--- src/rtl/isa_ctrl_pkg.sv ---
// isa_ctrl_pkg
// Shared types and constants for the ISA bus cycle sequencer:
//   state_e       - bus cycle FSM states
//   strobe_sel_e  - command strobe selection, encoded as {io, write}
//   DEF_*         - default wait-state and ready-timeout settings
//   ISA_FLOAT_DATA- value returned when a cycle is forced to complete
//   strobe_lows() - maps a strobe selection to an active-high strobe mask
package isa_ctrl_pkg;

  typedef enum logic [2:0] {
    ST_IDLE,
    ST_T1,
    ST_T2,
    ST_T3,
    ST_TW,
    ST_T4,
    ST_HOLD
  } state_e;

  typedef enum logic [1:0] {
    SEL_MEMR = 2'b00,
    SEL_MEMW = 2'b01,
    SEL_IOR  = 2'b10,
    SEL_IOW  = 2'b11
  } strobe_sel_e;

  localparam int DEF_IO_WAIT     = 1;
  localparam int DEF_MEM_WAIT    = 0;
  localparam int DEF_RDY_TIMEOUT = 255;

  localparam int WAIT_W = 8;
  localparam int TMO_W  = 16;

  localparam logic [7:0] ISA_FLOAT_DATA = 8'hFF;

  // Mask bit order is {memw, memr, iow, ior}; a set bit means that strobe is asserted.
  function automatic logic [3:0] strobe_lows(input strobe_sel_e sel);
    case (sel)
      SEL_MEMR: strobe_lows = 4'b0100;
      SEL_MEMW: strobe_lows = 4'b1000;
      SEL_IOR:  strobe_lows = 4'b0001;
      SEL_IOW:  strobe_lows = 4'b0010;
      default:  strobe_lows = 4'b0000;
    endcase
  endfunction

endpackage

--- src/rtl/isa_bus_cycle_ctrl_if.sv ---
// isa_bus_cycle_ctrl_if
// Request/response channel between a host agent and the ISA bus cycle sequencer.
//   req_valid/req_ready - single-transfer handshake
//   req_write, req_io   - cycle kind (1=write / 1=I/O)
//   req_addr, req_wdata - 20-bit address, 8-bit write data
//   rsp_valid           - one-cycle completion pulse
//   rsp_rdata           - read data, valid with rsp_valid
//   rsp_timeout         - completion was forced, valid with rsp_valid
// Modports: master (host side), slave (sequencer side).
interface isa_bus_cycle_ctrl_if;

  logic        req_valid;
  logic        req_ready;
  logic        req_write;
  logic        req_io;
  logic [19:0] req_addr;
  logic [7:0]  req_wdata;
  logic        rsp_valid;
  logic [7:0]  rsp_rdata;
  logic        rsp_timeout;

  modport master (
    output req_valid, req_write, req_io, req_addr, req_wdata,
    input  req_ready, rsp_valid, rsp_rdata, rsp_timeout
  );

  modport slave (
    input  req_valid, req_write, req_io, req_addr, req_wdata,
    output req_ready, rsp_valid, rsp_rdata, rsp_timeout
  );

endinterface

--- src/rtl/isa_bus_cycle_ctrl_wait_timer.sv ---
// isa_wait_timer
// Wait-state bookkeeping for one ISA bus cycle.
//   clk, rst_n  - clock, asynchronous active-low reset
//   load        - high in T2: load the mandatory wait count, clear the ready timer
//   load_value  - mandatory wait states for this cycle
//   count_en    - high in T3/TW: mandatory counter decrements while nonzero
//   in_tw       - high in TW
//   rdy         - IO_CH_RDY from the slot
//   wait_done   - mandatory wait count has expired
//   timed_out   - IO_CH_RDY held low for RDY_TIMEOUT consecutive TW cycles
// Optional macro ISA_RDY_TIMEOUT_EN enables the ready timeout; otherwise timed_out is 0.
module isa_wait_timer
  import isa_ctrl_pkg::*;
#(
  parameter int RDY_TIMEOUT = DEF_RDY_TIMEOUT
) (
  input  logic              clk,
  input  logic              rst_n,
  input  logic              load,
  input  logic [WAIT_W-1:0] load_value,
  input  logic              count_en,
  input  logic              in_tw,
  input  logic              rdy,
  output logic              wait_done,
  output logic              timed_out
);

  logic [WAIT_W-1:0] wait_cnt;

  // The decrement happens in T3 as well as TW so that the count already
  // reflects the TW cycle being entered; N mandatory waits give N TW cycles.
  always_ff @(posedge clk or negedge rst_n) begin
    if (!rst_n) begin
      wait_cnt <= '0;
    end else if (load) begin
      wait_cnt <= load_value;
    end else if (count_en && (wait_cnt != '0)) begin
      wait_cnt <= wait_cnt - 1'b1;
    end
  end

  assign wait_done = (wait_cnt == '0);

`ifdef ISA_RDY_TIMEOUT_EN
  localparam logic [TMO_W-1:0] TMO_LAST = TMO_W'(RDY_TIMEOUT - 1);

  logic [TMO_W-1:0] tmo_cnt;

  // Counts TW cycles with ready low; the current low cycle is the one that
  // reaches the limit, so the compare is against RDY_TIMEOUT-1.
  always_ff @(posedge clk or negedge rst_n) begin
    if (!rst_n) begin
      tmo_cnt <= '0;
    end else if (load || rdy) begin
      tmo_cnt <= '0;
    end else if (in_tw) begin
      tmo_cnt <= tmo_cnt + 1'b1;
    end
  end

  assign timed_out = in_tw && !rdy && (tmo_cnt == TMO_LAST);
`else
  logic unused_tmo;
  assign unused_tmo = in_tw ^ (RDY_TIMEOUT == 0);
  assign timed_out  = 1'b0;
`endif

endmodule

--- src/rtl/isa_bus_cycle_ctrl.sv ---
// isa_bus_cycle_ctrl
// Host-side bus cycle sequencer for the 8-bit ISA slot. Runs one transfer at a
// time through T1 (ALE), T2/T3 (strobe low), optional TW waits and T4 (response),
// and hands the bus to a DMA controller on request.
//   bus_clk, bus_reset_n     - clock, asynchronous active-low reset
//   req                      - request/response channel (slave modport)
//   busy                     - sequencer is not idle
//   dma_hold_req/ack         - DMA bus hold handshake
//   bus_oe                   - sequencer drives bus_sa and strobes
//   bus_sa, bus_ale, bus_aen - address, address latch enable, address enable
//   bus_ior_n/iow_n/memr_n/memw_n - active-low command strobes
//   bus_io_ch_rdy            - channel ready, low inserts waits
//   sd_in, sd_out, sd_oe     - data bus sample, drive value, output enable
// Optional macro ISA_RDY_TIMEOUT_EN forces completion after RDY_TIMEOUT ready-low waits.
module isa_bus_cycle_ctrl
  import isa_ctrl_pkg::*;
#(
  parameter int IO_WAIT     = DEF_IO_WAIT,
  parameter int MEM_WAIT    = DEF_MEM_WAIT,
  parameter int RDY_TIMEOUT = DEF_RDY_TIMEOUT
) (
  input  logic                       bus_clk,
  input  logic                       bus_reset_n,
  isa_bus_cycle_ctrl_if.slave        req,
  output logic                       busy,
  input  logic                       dma_hold_req,
  output logic                       dma_hold_ack,
  output logic                       bus_oe,
  output logic [19:0]                bus_sa,
  output logic                       bus_ale,
  output logic                       bus_aen,
  output logic                       bus_ior_n,
  output logic                       bus_iow_n,
  output logic                       bus_memr_n,
  output logic                       bus_memw_n,
  input  logic                       bus_io_ch_rdy,
  input  logic [7:0]                 sd_in,
  output logic [7:0]                 sd_out,
  output logic                       sd_oe
);

  state_e      state_q, state_d;
  logic [19:0] addr_q;
  logic [7:0]  wdata_q;
  logic        write_q;
  logic        io_q;
  logic [7:0]  rdata_q;
  logic        timeout_q;

  logic        accept;
  logic        complete;
  logic        wait_done;
  logic        timed_out;
  logic        active;
  logic [3:0]  lows;

  // Ready is gated by reset so no request can be taken while reset is held.
  assign req.req_ready = bus_reset_n && (state_q == ST_IDLE) && !dma_hold_req;
  assign accept        = req.req_valid && req.req_ready;

  // A cycle finishes either normally (wait count expired and channel ready)
  // or, when enabled, because the ready timeout fired in TW.
  assign complete = ((state_q == ST_T3) && wait_done && bus_io_ch_rdy) ||
                    ((state_q == ST_TW) && (timed_out || (wait_done && bus_io_ch_rdy)));

  isa_wait_timer #(
    .RDY_TIMEOUT (RDY_TIMEOUT)
  ) u_wait_timer (
    .clk        (bus_clk),
    .rst_n      (bus_reset_n),
    .load       (state_q == ST_T2),
    .load_value (io_q ? WAIT_W'(IO_WAIT) : WAIT_W'(MEM_WAIT)),
    .count_en   ((state_q == ST_T3) || (state_q == ST_TW)),
    .in_tw      (state_q == ST_TW),
    .rdy        (bus_io_ch_rdy),
    .wait_done  (wait_done),
    .timed_out  (timed_out)
  );

  // State register.
  always_ff @(posedge bus_clk or negedge bus_reset_n) begin
    if (!bus_reset_n) begin
      state_q <= ST_IDLE;
    end else begin
      state_q <= state_d;
    end
  end

  // Request capture on the accept edge; the bus cycle runs from these copies.
  always_ff @(posedge bus_clk or negedge bus_reset_n) begin
    if (!bus_reset_n) begin
      addr_q  <= '0;
      wdata_q <= '0;
      write_q <= 1'b0;
      io_q    <= 1'b0;
    end else if (accept) begin
      addr_q  <= req.req_addr;
      wdata_q <= req.req_wdata;
      write_q <= req.req_write;
      io_q    <= req.req_io;
    end
  end

  // Response data is captured on the edge leaving T3/TW so it is stable for
  // the whole T4 pulse; writes leave the previous read data untouched.
  always_ff @(posedge bus_clk or negedge bus_reset_n) begin
    if (!bus_reset_n) begin
      rdata_q   <= '0;
      timeout_q <= 1'b0;
    end else if (complete) begin
      timeout_q <= timed_out;
      if (!write_q) begin
        rdata_q <= timed_out ? ISA_FLOAT_DATA : sd_in;
      end
    end
  end

  // Next-state logic. DMA hold is only honoured from IDLE so a started bus
  // cycle always runs to T4.
  always_comb begin
    state_d = state_q;
    case (state_q)
      ST_IDLE: begin
        if (dma_hold_req) begin
          state_d = ST_HOLD;
        end else if (accept) begin
          state_d = ST_T1;
        end
      end
      ST_T1:   state_d = ST_T2;
      ST_T2:   state_d = ST_T3;
      ST_T3:   state_d = complete ? ST_T4 : ST_TW;
      ST_TW:   state_d = complete ? ST_T4 : ST_TW;
      ST_T4:   state_d = ST_IDLE;
      ST_HOLD: state_d = dma_hold_req ? ST_HOLD : ST_IDLE;
      default: state_d = ST_IDLE;
    endcase
  end

  // Bus outputs decode straight from state so a reset releases the strobes
  // immediately rather than on the next clock.
  always_comb begin
    bus_oe       = 1'b1;
    bus_aen      = 1'b0;
    bus_ale      = 1'b0;
    bus_sa       = '0;
    sd_oe        = 1'b0;
    sd_out       = '0;
    dma_hold_ack = 1'b0;
    lows         = 4'b0000;
    active       = (state_q == ST_T1) || (state_q == ST_T2) || (state_q == ST_T3) ||
                   (state_q == ST_TW) || (state_q == ST_T4);

    if (active) begin
      bus_sa = addr_q;
      if (write_q) begin
        sd_oe  = 1'b1;
        sd_out = wdata_q;
      end
    end

    case (state_q)
      ST_T1:                 bus_ale = 1'b1;
      ST_T2, ST_T3, ST_TW:   lows    = strobe_lows(strobe_sel_e'({io_q, write_q}));
      ST_HOLD: begin
        dma_hold_ack = 1'b1;
        bus_oe       = 1'b0;
        bus_aen      = 1'b1;
      end
      default: ;
    endcase
  end

  assign bus_ior_n  = ~lows[0];
  assign bus_iow_n  = ~lows[1];
  assign bus_memr_n = ~lows[2];
  assign bus_memw_n = ~lows[3];

  assign busy            = (state_q != ST_IDLE);
  assign req.rsp_valid   = (state_q == ST_T4);
  assign req.rsp_rdata   = rdata_q;
  assign req.rsp_timeout = timeout_q;

endmodule

--- src/flat_wrapper.sv ---
// flat-port wrapper written by rule: the top's interface ports become plain ports
module isa_bus_cycle_ctrl_flat import isa_ctrl_pkg::*;
#(
  parameter int IO_WAIT     = DEF_IO_WAIT,
  parameter int MEM_WAIT    = DEF_MEM_WAIT,
  parameter int RDY_TIMEOUT = DEF_RDY_TIMEOUT
)
  (bus_clk, bus_reset_n, busy, dma_hold_req, dma_hold_ack, bus_oe, bus_sa, bus_ale, bus_aen, bus_ior_n, bus_iow_n, bus_memr_n, bus_memw_n, bus_io_ch_rdy, sd_in, sd_out, sd_oe, req_req_valid, req_req_write, req_req_io, req_req_addr, req_req_wdata, req_req_ready, req_rsp_valid, req_rsp_rdata, req_rsp_timeout);
  isa_bus_cycle_ctrl_if req_i ();
  input  logic bus_clk;
  input  logic bus_reset_n;
  output logic busy;
  input  logic dma_hold_req;
  output logic dma_hold_ack;
  output logic bus_oe;
  output logic [19:0] bus_sa;
  output logic bus_ale;
  output logic bus_aen;
  output logic bus_ior_n;
  output logic bus_iow_n;
  output logic bus_memr_n;
  output logic bus_memw_n;
  input  logic bus_io_ch_rdy;
  input  logic [7:0] sd_in;
  output logic [7:0] sd_out;
  output logic sd_oe;
  input wire logic [$bits(req_i.req_valid)-1:0] req_req_valid;
  input wire logic [$bits(req_i.req_write)-1:0] req_req_write;
  input wire logic [$bits(req_i.req_io)-1:0] req_req_io;
  input wire logic [$bits(req_i.req_addr)-1:0] req_req_addr;
  input wire logic [$bits(req_i.req_wdata)-1:0] req_req_wdata;
  output wire logic [$bits(req_i.req_ready)-1:0] req_req_ready;
  output wire logic [$bits(req_i.rsp_valid)-1:0] req_rsp_valid;
  output wire logic [$bits(req_i.rsp_rdata)-1:0] req_rsp_rdata;
  output wire logic [$bits(req_i.rsp_timeout)-1:0] req_rsp_timeout;
  assign req_i.req_valid = req_req_valid;
  assign req_i.req_write = req_req_write;
  assign req_i.req_io = req_req_io;
  assign req_i.req_addr = req_req_addr;
  assign req_i.req_wdata = req_req_wdata;
  assign req_req_ready = req_i.req_ready;
  assign req_rsp_valid = req_i.rsp_valid;
  assign req_rsp_rdata = req_i.rsp_rdata;
  assign req_rsp_timeout = req_i.rsp_timeout;
  isa_bus_cycle_ctrl #(.IO_WAIT(IO_WAIT), .MEM_WAIT(MEM_WAIT), .RDY_TIMEOUT(RDY_TIMEOUT)) u_core (.bus_clk(bus_clk), .bus_reset_n(bus_reset_n), .req(req_i), .busy(busy), .dma_hold_req(dma_hold_req), .dma_hold_ack(dma_hold_ack), .bus_oe(bus_oe), .bus_sa(bus_sa), .bus_ale(bus_ale), .bus_aen(bus_aen), .bus_ior_n(bus_ior_n), .bus_iow_n(bus_iow_n), .bus_memr_n(bus_memr_n), .bus_memw_n(bus_memw_n), .bus_io_ch_rdy(bus_io_ch_rdy), .sd_in(sd_in), .sd_out(sd_out), .sd_oe(sd_oe));
endmodule
--- config.mk ---
export PLATFORM = ihp-sg13g2
export DESIGN_NAME = isa_bus_cycle_ctrl_flat
export DESIGN_NICKNAME = d
export VERILOG_FILES = /design/src/rtl/isa_ctrl_pkg.sv /design/src/rtl/isa_bus_cycle_ctrl_if.sv /design/src/rtl/isa_bus_cycle_ctrl_wait_timer.sv /design/src/rtl/isa_bus_cycle_ctrl.sv /design/src/flat_wrapper.sv
export SDC_FILE = /design/constraint.sdc
export NUM_CORES = 1
export LEC_CHECK = 0
export ABC_CLOCK_PERIOD_IN_PS = 1200
export BUFFER_PORTS_ARGS = -buffer_cell sg13g2_buf_2
export CAP_MARGIN = 0
export CORE_ASPECT_RATIO = 0.6
export CORE_UTILIZATION = 30
export CTS_CLUSTER_DIAMETER = 100
export CTS_CLUSTER_SIZE = 6
export DETAILED_ROUTE_END_ITERATION = 10
export GPL_ROUTABILITY_DRIVEN = 0
export REMOVE_ABC_BUFFERS = 1
export SLEW_MARGIN = 20
export SYNTH_ARGS = -nofsm -noshare
export SYNTH_HDL_FRONTEND = slang
export SYNTH_SLANG_ARGS = --single-unit
--- constraint.sdc ---
create_clock -name bus_clk -period 1.2 [get_ports bus_clk]
set_input_delay 0.24 -clock bus_clk [delete_from_list [all_inputs] [get_ports bus_clk]]
set_output_delay 0.24 -clock bus_clk [all_outputs]
set_load 0.02 [all_outputs]
Word level (Yosys, flattened, before mapping)
Cells that the tools add are included.
Cells by class
  add/sub/neg operators: 1
  reductions and logical operators: 24
  bitwise operators: 5
  muxes and demuxes: 18
  eq/ne operators: 10
Operators with widths (number)
  $mux 8: 4
  $mux 20: 1
  $pmux 4 s4: 1
  $pmux 3 s5: 1
  $eq 3x3->1 const B: 3
  $mux 3: 3
  $logic_and 1x1->1: 8
  $logic_not 8->1: 1
  $reduce_bool 8->1: 1
  $sub 8x1->8 const B: 1
  $mux 1: 7
  $eq 3x2->1 const B: 2
  $logic_or 1x1->1: 6
  $not 1->1: 5
  $eq 2x2->1 const B: 2
  $mux 4: 1
  $eq 3x1->1 const B: 1
  $logic_not 3->1: 1
  $ne 3x2->1 const B: 1
  $reduce_bool 3->1: 1
  $reduce_or 3->1: 1
  $eq 2x1->1 const B: 1
  $logic_not 2->1: 1
  $reduce_and 2->1: 1
  3 further kinds: 3
Storage, ports and cells
  input bits: 43
  bits in registers: 49
  logic and storage cells: 65
  output and inout bits: 49

Logic depth before layout (Yosys ltp)
Gate-level depths: netlist of run 1.
  word-level depth: 7
  gate-level depth with buffers: 7
  mapped depth without buffers: 4

By module
A second synthesis of run 1 with hierarchy kept.
Second synthesis, totals
  cell total of the unflattened synthesis: 244
  area, all modules: 4579.0 um^2
Modules (own cells, without submodules)
  isa_bus_cycle_ctrl: area an instance 3719.1 um^2, instances 1, cells an instance 190
  isa_wait_timer: area an instance 859.9 um^2, instances 1, cells an instance 54

Least setup slack after synthesis of run 1
Ideal clock, no wire load.
  path kind: register to register
  start point: register u_core.state_q[2]
  end point: register u_core.addr_q[11]
  period minus slack after synthesis: 1.226 ns
  slack: -0.026 ns
  library setup time: 0.122 ns
  required time: 1.078 ns
  stages on the path, launching flop included: 8
  arrival: 1.104 ns
  path through: dfrbpq_1 > buf_2 > nor3_1 > and3_1 > and2_1 > buf_2 > buf_4 > mux2_1
On the way
  cells in the longest elaborated chain, start to end: 4
RTL lines
  from (decl): line isa_bus_cycle_ctrl.sv:42  | state_e state_q, state_d;
  from (signal assigned): line isa_bus_cycle_ctrl.sv:85  | state_q <= state_d;
  $logic_not 3->1: line isa_bus_cycle_ctrl.sv:58  | assign req.req_ready = bus_reset_n && (state_q == ST_IDLE) && !dma_hold_req;
  $logic_and 1x1->1 (2 in series): line isa_bus_cycle_ctrl.sv:58
  named net req_req_ready: line flat_wrapper.sv:32  | output wire logic [$bits(req_i.req_ready)-1:0] req_req_ready;
  $logic_and 1x1->1: line isa_bus_cycle_ctrl.sv:59  | assign accept = req.req_valid && req.req_ready;
  to (signal assigned): line isa_bus_cycle_ctrl.sv:97  | addr_q <= req.req_addr;
  to (decl): line isa_bus_cycle_ctrl.sv:43  | logic [19:0] addr_q;
The timed path passes the listed nets, and every way through them passes these cells.
A chain may end at the register's enable or synchronous reset.

Final worst setup path of run 1
  start point: register u_core.state_q[0]
  end point: output sd_out[7]
On the way
  cells in the longest elaborated chain, start to end: 6
  elaborated cells between the ends (all ways): 10
  classes of those cells: 5 x eq/ne; 1 x mux; 4 x reduce/logical
RTL lines
  $eq 3x1->1 / $eq 3x2->1 (equally long branches): line isa_bus_cycle_ctrl.sv:151  | active = (state_q == ST_T1) || (state_q == ST_T2) || (state_q == ST_T3) ||
  $logic_or 1x1->1 (3 in series): line isa_bus_cycle_ctrl.sv:151
  $logic_or 1x1->1 *: line isa_bus_cycle_ctrl.sv:152  | (state_q == ST_TW) || (state_q == ST_T4);
  $mux 8 *: line isa_bus_cycle_ctrl.sv:154  | if (active) begin
  to (decl): line flat_wrapper.sv:25  | output logic [7:0] sd_out;
Every way passes the cells marked *; elsewhere a longest branch is shown, timed or not.

==> results of run 1 <==
## worst register-to-register path, delay by kind of cell, from the launching register on
family                 cells  stage delay [ns]
buffers and inverters      1             0.16
flip-flops                 1             0.18
AND/OR/NAND/NOR            3             0.57
multiplexers               1             0.15
## layout by cell type (no fill, tap or decap), types with 3 or more instances in the layout
| cell | netlist | layout |
|---|---|---|
| sg13g2_mux2_1 | 39 | 39 |
| sg13g2_and2_2 | 0 | 4 |
| sg13g2_a21oi_1 | 10 | 8 |
| sg13g2_nand2_1 | 11 | 8 |
| sg13g2_nor4_2 | 2 | 3 |
| sg13g2_nor2_1 | 8 | 6 |
| sg13g2_a22oi_1 | 9 | 9 |
| sg13g2_o21ai_1 | 11 | 11 |
| sg13g2_a221oi_1 | 3 | 3 |
| sg13g2_inv_1 | 11 | 15 |
| sg13g2_nand2b_1 | 3 | 3 |
| sg13g2_buf_1 | 9 | 38 |
| sg13g2_nand2_2 | 0 | 3 |
| sg13g2_nand4_1 | 3 | 3 |
| sg13g2_buf_8 | 1 | 44 |
| sg13g2_dfrbpq_1 | 49 | 44 |
| sg13g2_buf_2 | 4 | 74 |
| sg13g2_buf_4 | 2 | 7 |
| sg13g2_nand3_1 | 11 | 11 |
| sg13g2_or2_1 | 4 | 4 |
| sg13g2_and2_1 | 32 | 28 |
| sg13g2_nor2b_1 | 5 | 4 |
| sg13g2_dfrbpq_2 | 0 | 5 |
## power by group through the flow
stage / Combinational [mW] / Sequential [mW] / Clock [mW]
after floorplan: 1.56 / 3.48 / 0
after global placement: 2.92 / 3.39 / 0
after detailed placement: 2.97 / 3.40 / 0
after CTS: 3.44 / 3.40 / 1.03
after global routing: 4.50 / 3.47 / 1.09
final: 4.19 / 3.40 / 0.997
## state kept, by name, indices dropped and copies added (netlist names)
register	flops
u_core.write_q	1
u_core.req.rsp_rdata	8
u_core.u_wait_timer.wait_cnt	8
u_core.io_q	1
u_core.state_q	3
u_core.wdata_q	8
u_core.addr_q	20
## layer usage
| layer | wire [um] | track usage (%) | vias up |
|---|---|---|---|
| Metal4 | 150 | 0.0175 | 0 |
| Metal2 | 5050 | 12.0 | 1044 |
| Metal5 | 0 | 0 | - |
| Metal3 | 5950 | 11.3 | 38 |
| Metal1 | - | - | 1193 |
## cell families (layout without fill, tap and decap cells)
family / count (synthesis) / count (layout) / share of synthesized area, %
AND/OR/NAND/NOR: 92 / 92 / 18.9
flip-flops: 49 / 49 / 52.3
multiplexers: 39 / 39 / 15.4
AO/OA/AOI/OAI: 34 / 34 / 7.51
buffers and inverters: 28 / 183 / 5.66
other: 1 / 1 / 0.158
## stage by stage
stage	power, mW	setup WS (ns)
after detailed placement	6.37	-0.0782
after global routing	9.06	-0.0932
after floorplan	5.04	-0.401
final	8.59	-0.0193
after global placement	6.31	-0.0547
after CTS	7.87	-0.0406
## Yosys cell counts, types with 2 or more instances
cell type | instances | area [sq um]
sg13g2_dfrbpq_1 | 49 | 2400
sg13g2_mux2_1 | 39 | 708
sg13g2_and2_1 | 32 | 290
sg13g2_inv_1 | 11 | 59.9
sg13g2_nand2_1 | 11 | 79.8
sg13g2_nand3_1 | 11 | 99.8
sg13g2_o21ai_1 | 11 | 99.8
sg13g2_a21oi_1 | 10 | 90.7
sg13g2_a22oi_1 | 9 | 97.6
sg13g2_buf_1 | 9 | 65.3
sg13g2_nor2_1 | 8 | 58.1
sg13g2_nor2b_1 | 5 | 45.4
sg13g2_buf_2 | 4 | 36.3
sg13g2_or2_1 | 4 | 36.3
sg13g2_a221oi_1 | 3 | 43.5
sg13g2_nand2b_1 | 3 | 27.2
sg13g2_nand4_1 | 3 | 32.7
sg13g2_nor3_1 | 3 | 27.2
sg13g2_nor4_1 | 3 | 32.7
sg13g2_buf_4 | 2 | 29.0
sg13g2_nand3b_1 | 2 | 25.4
sg13g2_nor4_2 | 2 | 43.5
## final timing paths
kind                                            startpoint                      end  slack (ns)  cells past startpoint
max                                      u_core.state_q[0]                sd_out[7]       -0.02                      7
min                                          req_req_write           u_core.write_q        0.26                      2
max reg2reg                u_core.u_wait_timer.wait_cnt[0]  u_core.req.rsp_rdata[1]        0.02                      5
min reg2reg                               u_core.addr_q[8]         u_core.addr_q[8]        0.32                      1
max in group asynchronous                      bus_reset_n        u_core.wdata_q[5]        0.23                      4
min in group asynchronous                      bus_reset_n        u_core.addr_q[12]        0.49                      2
## layout make-up
type	instances	area [sq um]
Clock buffer	9	212
Timing Repair Buffer	156	1970
Clock inverter	7	38.1
Multi-Input combinational cell	165	1980
Fill cell	849	7780
Tie cell	1	7.26
Inverter	11	68.9
Sequential cell	49	2410
## repair_timing
item	4_1_cts	5_1_grt
setup buffers	4	11
hold buffers	0	0
gates resized for setup	38	49
pin swaps	11	11
endpoints found under the setup margin	48	74
hold endpoints to repair	0	0
==> run summary, run 1 <==
result of the run -> finished, violations left
violations in the final reports -> negative setup slack
number of placement rows -> 24
Peak supply drop -> 8.17 mV
detail-routed net length per standard cell -> 28.0 um
tap cell count -> 0
Die Footprint -> 0.0255 sq mm
number of DRC markers in iteration 0 -> 206
core area -> 0.0145 sq mm
Crit. End Element -> output port
part of the power in combinational logic -> 48.7%
vias in the first global route -> 2493
detailed-route vias per instance -> 5.72
post-route clock skew -> 0.00301 ns
number of antenna diodes -> 0
cell family contributing the most delay on the critical path -> simple AND/OR/NAND/NOR gates
relative contribution of sequential cells to total power -> 39.6%
die width -> 195 um
Hold WC Path Type -> in -> reg
number of H-tree levels -> 3
data arrival time of the critical path -> 0.98 ns
clock buffers created by TritonCTS -> 9
estimated wirelength of the detail-placed design -> 8.74 mm
slowest stage delay, CP -> 0.20 ns
placed cell areas -> 0.00566 sq mm
final cell count without fillers -> 398
highest achievable clock rate -> 820 MHz
Internal Dissipation -> 6.11 mW
post-route setup TNS -> -0.101 ns
warning count from the yosys run -> 1
clock sink total -> 49
clock tree root driver cell -> sg13g2_buf_8
most numerous cell on the critical path -> sg13g2_buf_8
Worst path slowest cell -> sg13g2_dfrbpq_2
crit-path cells -> nor3_2 > buf_2 > a21oi_2 > and2_2 > buf_8 > and2_1 > buf_8
crit path buf inv count -> 3
Clk Latency, worst-skew pair -> 0.17 ns
worst endpoint required time -> 0.96 ns
total DRC errors in the routed layout -> 0
wire length of the first global-routing pass -> 17.0 mm
Slew Limit Headroom -> 91.3%
fraction of layout cells with a size suffix above 1 -> 38.7%
Area growth, synth to finish -> 45.6%
worst hold slack -> 0.255 ns
antenna violations before repair -> 0
Antenna Nets Post-Route -> 0
max-fanout violation count -> 0
maximum number of pins on one net before global-route repair -> 9
initial cell density of the core -> 31.7%
clock-pin slew on the worst setup and hold paths -> 0.03 ns
Post-Syn Instances -> 243
Total Routing Usage GR -> 5.82%
I/O Pins -> 92
final count of hold timing violations -> 0
largest fanout of any net on the critical path -> 6
TritonCTS clock tree -> done
predominant post-synthesis flop cell -> sg13g2_dfrbpq_1
number of library cell types mapped by synthesis -> 31
type of element launching the critical path -> flip-flop
IO buf count -> 90
final critical-path required period -> 1.22 ns
Post-Route WL -> 11.1 mm
number of max-cap violations -> 0
unrepaired setup endpoints after global routing -> yes
Pins Over Slew Limit -> 0
number of synthesized register bits -> 49
switching power of the nets -> 2.48 mW
Worst Setup Slack, final -> -0.0193 ns
share of the yosys chip area belonging to registers -> 52.3%
Synth Cell Area -> 0.00459 sq mm
Clk pwr share -> 11.6%
measured slew at the worst slew-check pin -> 0.218 ns
residual overflow from global routing -> 0
number of failing setup endpoints in the final timing report -> 9
share of total power consumed by net switching -> 28.9%
post-synthesis average cell area -> 18.9 sq um
Power Density -> 1290 mW/mm^2
critical path class -> reg -> out
height of the die -> 131 um
clock tree buffer depth -> 2
vias after detailed routing -> 2275
fraction of the cycle the final worst path needs -> 102%
number of instances in the placed design -> 369
share of the core filled with cells -> 46.2%
first-pass iteration count of the detailed router -> 4
post-route design area -> 0.00668 sq mm
layout net count -> 436
Lkg Pwr -> 545 nW
Note: power is estimated with default switching activity, not from simulation.
==> inputs of run 2 (changes only) <==
==> constraint.sdc (replaced) <==
create_clock -name bus_clk -period 1.2 [get_ports bus_clk]
set_input_delay 0 -clock bus_clk [delete_from_list [all_inputs] [get_ports bus_clk]]
set_output_delay 0 -clock bus_clk [all_outputs]
set_load 0.02 [all_outputs]
==> run summary, run 2 (synthesized netlist as in run 1, its figures left out) <==
maximum number of pins on one net before global-route repair -> 9
number of DRC markers in iteration 0 -> 155
relative contribution of sequential cells to total power -> 45.9%
first-pass iteration count of the detailed router -> 6
estimated wirelength of the detail-placed design -> 8.71 mm
worst hold slack -> 0.0135 ns
final count of hold timing violations -> 0
IO buf count -> 90
Clk Latency, worst-skew pair -> 0.17 ns
largest fanout of any net on the critical path -> 8
worst reg2reg path startpoint -> u_core.u_wait_timer.wait_cnt[1]
Die Footprint -> 0.0255 sq mm
antenna violations before repair -> 0
crit-path cells -> or4_2 > nor4_2 > nand4_1 > buf_4 > mux2_1
fraction of the cycle the final worst path needs -> 93.2%
clock-pin slew on the worst setup and hold paths -> 0.03 ns
switching power of the nets -> 2.25 mW
Power Density -> 1230 mW/mm^2
initial cell density of the core -> 31.7%
number of placement rows -> 24
post-route setup TNS -> 0 ns
result of the run -> completed
number of antenna diodes -> 0
core area -> 0.0145 sq mm
vias in the first global route -> 2464
TritonCTS clock tree -> done
layout net count -> 424
vias after detailed routing -> 2216
Area growth, synth to finish -> 30.2%
final critical-path required period -> 1.12 ns
part of the power in combinational logic -> 40.5%
Pins Over Slew Limit -> 0
worst endpoint required time -> 1.26 ns
Total Routing Usage GR -> 5.78%
Hold WC Path Type -> in -> reg
Internal Dissipation -> 5.12 mW
wire length of the first global-routing pass -> 16.8 mm
Slew Limit Headroom -> 90.5%
top library cells by usage in the layout, fill and taps aside -> 102 x sg13g2_buf_2, 49 x sg13g2_dfrbpq_1, 39 x sg13g2_mux2_1
clock buffers created by TritonCTS -> 9
total power consumption of the routed design -> 7.36 mW
total DRC errors in the routed layout -> 0
data arrival time of the critical path -> 1.17 ns
number of inserted filler cells in the final layout -> 916
worst min-delay path endpoint -> u_core.addr_q[7]
clock tree buffer depth -> 2
Worst path slowest cell -> sg13g2_or4_2
max reg flops -> 20
Peak supply drop -> 8.49 mV
Post-Route WL -> 10.7 mm
share of total power consumed by net switching -> 30.5%
number of failing setup endpoints in the final timing report -> 0
worst hold path depth -> 2
area occupied by multi-input gates -> 0.00196 sq mm
unrepaired setup endpoints after global routing -> yes
reg2reg end -> u_core.req.rsp_rdata[5]
Crit. End Element -> flip-flop
residual overflow from global routing -> 0
FF+latch area -> 0.00240 sq mm
max-fanout violation count -> 0
critical path class -> reg -> reg
Lkg Pwr -> 562 nW
detailed-route vias per instance -> 5.74
leading cell type in the layout, fill and taps excluded -> sg13g2_buf_2
clock sink total -> 49
post-route clock skew -> 0.00260 ns
type of element launching the critical path -> flip-flop
number of H-tree levels -> 3
depth of the worst register-to-register path -> 5
tap cell count -> 0
slowest stage delay, CP -> 0.26 ns
fraction of layout cells with a size suffix above 1 -> 32.9%
die width -> 195 um
register with the most flip-flops -> u_core.addr_q
detail-routed net length per standard cell -> 27.8 um
I/O Pins -> 92
slack of the worst reg-to-reg path -> 0.08 ns
hold path startpoint -> req_req_addr[7]
number of max-cap violations -> 0
Clk pwr share -> 13.5%
highest achievable clock rate -> 894 MHz
height of the die -> 131 um
clock tree root driver cell -> sg13g2_buf_8
Antenna Nets Post-Route -> 0
measured slew at the worst slew-check pin -> 0.237 ns
==> run 2: changes by cell type in the layout (fill, tap and decap cells not counted), moves of 3 or more <==
cell / previous run / this run
sg13g2_and2_1: 28 / 31
sg13g2_and2_2: 4 / 1
sg13g2_buf_1: 38 / 35
sg13g2_buf_2: 74 / 102
sg13g2_buf_4: 7 / 3
sg13g2_buf_8: 44 / 10
sg13g2_dfrbpq_1: 44 / 49
sg13g2_dfrbpq_2: 5 / 0
sg13g2_dlygate4sd3_1: 0 / 3
sg13g2_inv_1: 15 / 18
==> run 2: through the flow <==
stage               setup WS (ns)  area, sq um  util (%)  instances
global route             -0.00352         5970      41.3        386
global placement           0.0342         5570      38.5        363
floorplan                  -0.401         4390         -        226
detailed placement        0.00454         5570      38.5        363
finish                     0.0818         5970      41.3        386
CTS                       0.00167         5890      40.7        382
==> run 2: power groups by stage <==
stage          Sequential (mW)  Clock, mW  Combinational (mW)
2_1_floorplan             3.48          0                1.56
5_1_grt                   3.46       1.09                3.27
6_report                  3.38      0.998                2.99
3_3_place_gp              3.41          0                2.84
3_5_place_dp              3.40          0                2.88
4_1_cts                   3.39       1.03                2.93
==> run 2: worst max-delay path by stage <==
| stage | start | endpoint | slack, ns | depth (start not counted) |
|---|---|---|---|---|
| 2_1_floorplan | u_core.state_q[2] | u_core.addr_q[0] | -0.40 | 4 |
| 6_report | u_core.u_wait_timer.wait_cnt[1] | u_core.req.rsp_rdata[5] | 0.08 | 5 |
| 3_3_place_gp | u_core.u_wait_timer.wait_cnt[1] | u_core.req.rsp_rdata[3] | 0.03 | 5 |
| 3_5_place_dp | u_core.u_wait_timer.wait_cnt[1] | u_core.req.rsp_rdata[6] | 0.005 | 5 |
| 5_1_grt | u_core.state_q[1] | bus_memw_n | -0.004 | 7 |
| 4_1_cts | u_core.state_q[0] | sd_out[3] | 0.002 | 7 |
==> run 2: layout make-up <==
class	instances	share of cell area [%]
clock inverter	7	0.638
multi-input combinational	165	32.8
timing repair buffer	144	21.7
clock buffer	9	3.56
sequential	49	40.2
inverter	11	1.00
tie	1	0.122
==> run 2: metal layers <==
metal | routed length (um) | share of wire, % | track usage [%] | vias to the layer above
Metal5 | 0 | 0 | 0 | -
Metal2 | 4640 | 43 | 11.7 | 1031
Metal4 | 115 | 1.1 | 0.0875 | 0
Metal1 | - | - | - | 1161
Metal3 | 5980 | 56 | 11.3 | 24
==> run 2: worst max-delay path: cells and delay by family (launching register included) <==
family,cells,cell delay [ns]
buf+inv,1,0.14
flops,1,0.19
mux,1,0.15
simple gates,3,0.52
==> run 2: what timing repair did <==
action	in CTS	in global routing
pin swaps	0	1
setup buffers	0	4
hold endpoints to repair	3	0
resized for setup	5	13
hold buffers	3	0
setup endpoints to repair	25	42
==> inputs of run 3 (changes only) <==
CAP_MARGIN = not set   (was 0)
SYNTH_HIERARCHICAL = 1   (was not set)
==> run summary, run 3 <==
number of H-tree levels -> 3
detail-routed net length per standard cell -> 25.6 um
Slew Limit Headroom -> 91.1%
die width -> 194 um
relative contribution of sequential cells to total power -> 48.1%
initial cell density of the core -> 31.7%
Area growth, synth to finish -> 32.4%
Antenna Nets Post-Route -> 0
height of the die -> 131 um
estimated wirelength of the detail-placed design -> 8.13 mm
layout net count -> 430
clock-pin slew on the worst setup and hold paths -> 0.03 ns
part of the power in combinational logic -> 38.0%
register with the most flip-flops -> u_core/addr_q
Clk Latency, worst-skew pair -> 0.17 ns
number of placement rows -> 24
warning count from the yosys run -> 5
worst reg2reg path startpoint -> u_core/state_q[1]
top library cells by usage in the layout, fill and taps aside -> 96 x sg13g2_buf_2, 44 x sg13g2_dfrbpq_1, 33 x sg13g2_mux2_1
measured slew at the worst slew-check pin -> 0.223 ns
fraction of the cycle the final worst path needs -> 96.6%
switching power of the nets -> 2.05 mW
worst endpoint required time -> 1.26 ns
number of antenna diodes -> 0
number of failing setup endpoints in the final timing report -> 0
number of DRC markers in iteration 0 -> 92
first-pass iteration count of the detailed router -> 4
TritonCTS clock tree -> done
wire length of the first global-routing pass -> 15.6 mm
slowest stage delay, CP -> 0.22 ns
number of max-cap violations -> 0
Pins Over Slew Limit -> 0
clock sink total -> 50
Die Footprint -> 0.0254 sq mm
share of the core filled with cells -> 42.0%
Crit. End Element -> flip-flop
largest fanout of any net on the critical path -> 5
total DRC errors in the routed layout -> 0
vias after detailed routing -> 2138
Post-Syn Instances -> 243
clock tree buffer depth -> 2
crit path launch -> u_core/state_q[1]
result of the run -> completed
final count of hold timing violations -> 0
tap cell count -> 0
Total Routing Usage GR -> 5.36%
IO buf count -> 91
Peak supply drop -> 7.87 mV
clock buffers created by TritonCTS -> 9
Clk pwr share -> 13.9%
I/O Pins -> 92
vias in the first global route -> 2358
critical path class -> reg -> reg
hold path startpoint -> sd_in[0]
post-synthesis average cell area -> 18.8 sq um
max-fanout violation count -> 0
final cell count without fillers -> 391
final critical-path required period -> 1.16 ns
Power Density -> 1180 mW/mm^2
post-route clock skew -> 0.00390 ns
crit-path cells -> nor2b_1 > a22oi_1 > inv_2 > nor2b_2 > nand3b_1 > mux2_1 > mux2_1
data arrival time of the critical path -> 1.22 ns
type of element launching the critical path -> flip-flop
clock tree root driver cell -> sg13g2_buf_8
number of instances in the placed design -> 362
highest achievable clock rate -> 863 MHz
total power consumption of the routed design -> 7.12 mW
fraction of layout cells with a size suffix above 1 -> 34.8%
leading cell type in the layout, fill and taps excluded -> sg13g2_buf_2
Synth Cell Area -> 0.00457 sq mm
share of total power consumed by net switching -> 28.8%
max reg flops -> 20
residual overflow from global routing -> 0
core area -> 0.0144 sq mm
Worst path slowest cell -> sg13g2_dfrbpq_2
Lkg Pwr -> 557 nW
antenna violations before repair -> 0
Post-Route WL -> 10.0 mm
most numerous cell on the critical path -> sg13g2_mux2_1
Hold WC Path Type -> in -> reg
maximum number of pins on one net before global-route repair -> 9
worst hold slack -> 0.0139 ns
detailed-route vias per instance -> 5.47
Internal Dissipation -> 5.07 mW
-- run 3: path summary, 6_finish.rpt --
kind | slack (ns) | endpoint | cells past startpoint
min reg2reg | 0.29 | u_core/req.rsp_rdata[2] | 2
min in group asynchronous | 0.06 | u_core/u_wait_timer/wait_cnt[7] | 1
max | 0.04 | u_core/u_wait_timer/wait_cnt[6] | 7
max reg2reg | 0.04 | u_core/u_wait_timer/wait_cnt[6] | 7
min | 0.01 | u_core/req.rsp_rdata[0] | 3
max in group asynchronous | 0.34 | u_core/addr_q[6] | 4
-- run 3: cell type report --
type                            count  area (sq um)
Multi-Input combinational cell    149          1760
Timing Repair Buffer              141          1370
Sequential cell                    50          2460
Clock inverter                      6          32.7
Clock buffer                        9           212
Fill cell                         909          8360
Tie cell                            8          58.1
Inverter                           28           160
-- run 3: power groups by stage --
| stage | combinational [mW] | sequential [mW] | clock, mW |
|---|---|---|---|
| final | 2.71 | 3.42 | 0.991 |
| after global routing | 2.98 | 3.49 | 1.08 |
| after CTS | 2.61 | 3.41 | 1.02 |
| after detailed placement | 2.54 | 3.41 | 0 |
| after global placement | 2.49 | 3.39 | 0 |
| after floorplan | 1.49 | 3.37 | 0 |
-- run 3: layer usage --
metal,wire length (um),global-route usage (%),up-vias
Metal3,5060,9.51,20
Metal2,4770,12.2,987
Metal4,175,0,0
Metal5,0,0,-
Metal1,-,-,1131
-- run 3: stage by stage --
stage / setup TNS (ns) / area [sq um] / worst slack (ns)
4_1_cts: 0 / 5880 / 0.000408
5_1_grt: -0.0108 / 6050 / -0.00601
2_1_floorplan: -5.11 / 4380 / -0.161
6_report: 0 / 6050 / 0.0413
3_5_place_dp: -0.0124 / 5500 / -0.0124
3_3_place_gp: 0 / 5500 / 0.0287
-- run 3: critical path: cells and delay by family, from the launching register on --
family	cells	cell delay (ns)
buffers and inverters	1	0.06
muxes	2	0.28
and+or+nand+nor	3	0.40
DFF	1	0.22
AOI/OAI and AO/OA	1	0.09
-- run 3: what timing repair did --
action | CTS | global route
setup buffers | 1 | 4
hold endpoints to repair | 6 | 3
pin swaps | 1 | 7
setup endpoints to repair | 27 | 43
cloned | 0 | 0
resized for setup | 9 | 21
hold buffers | 6 | 3
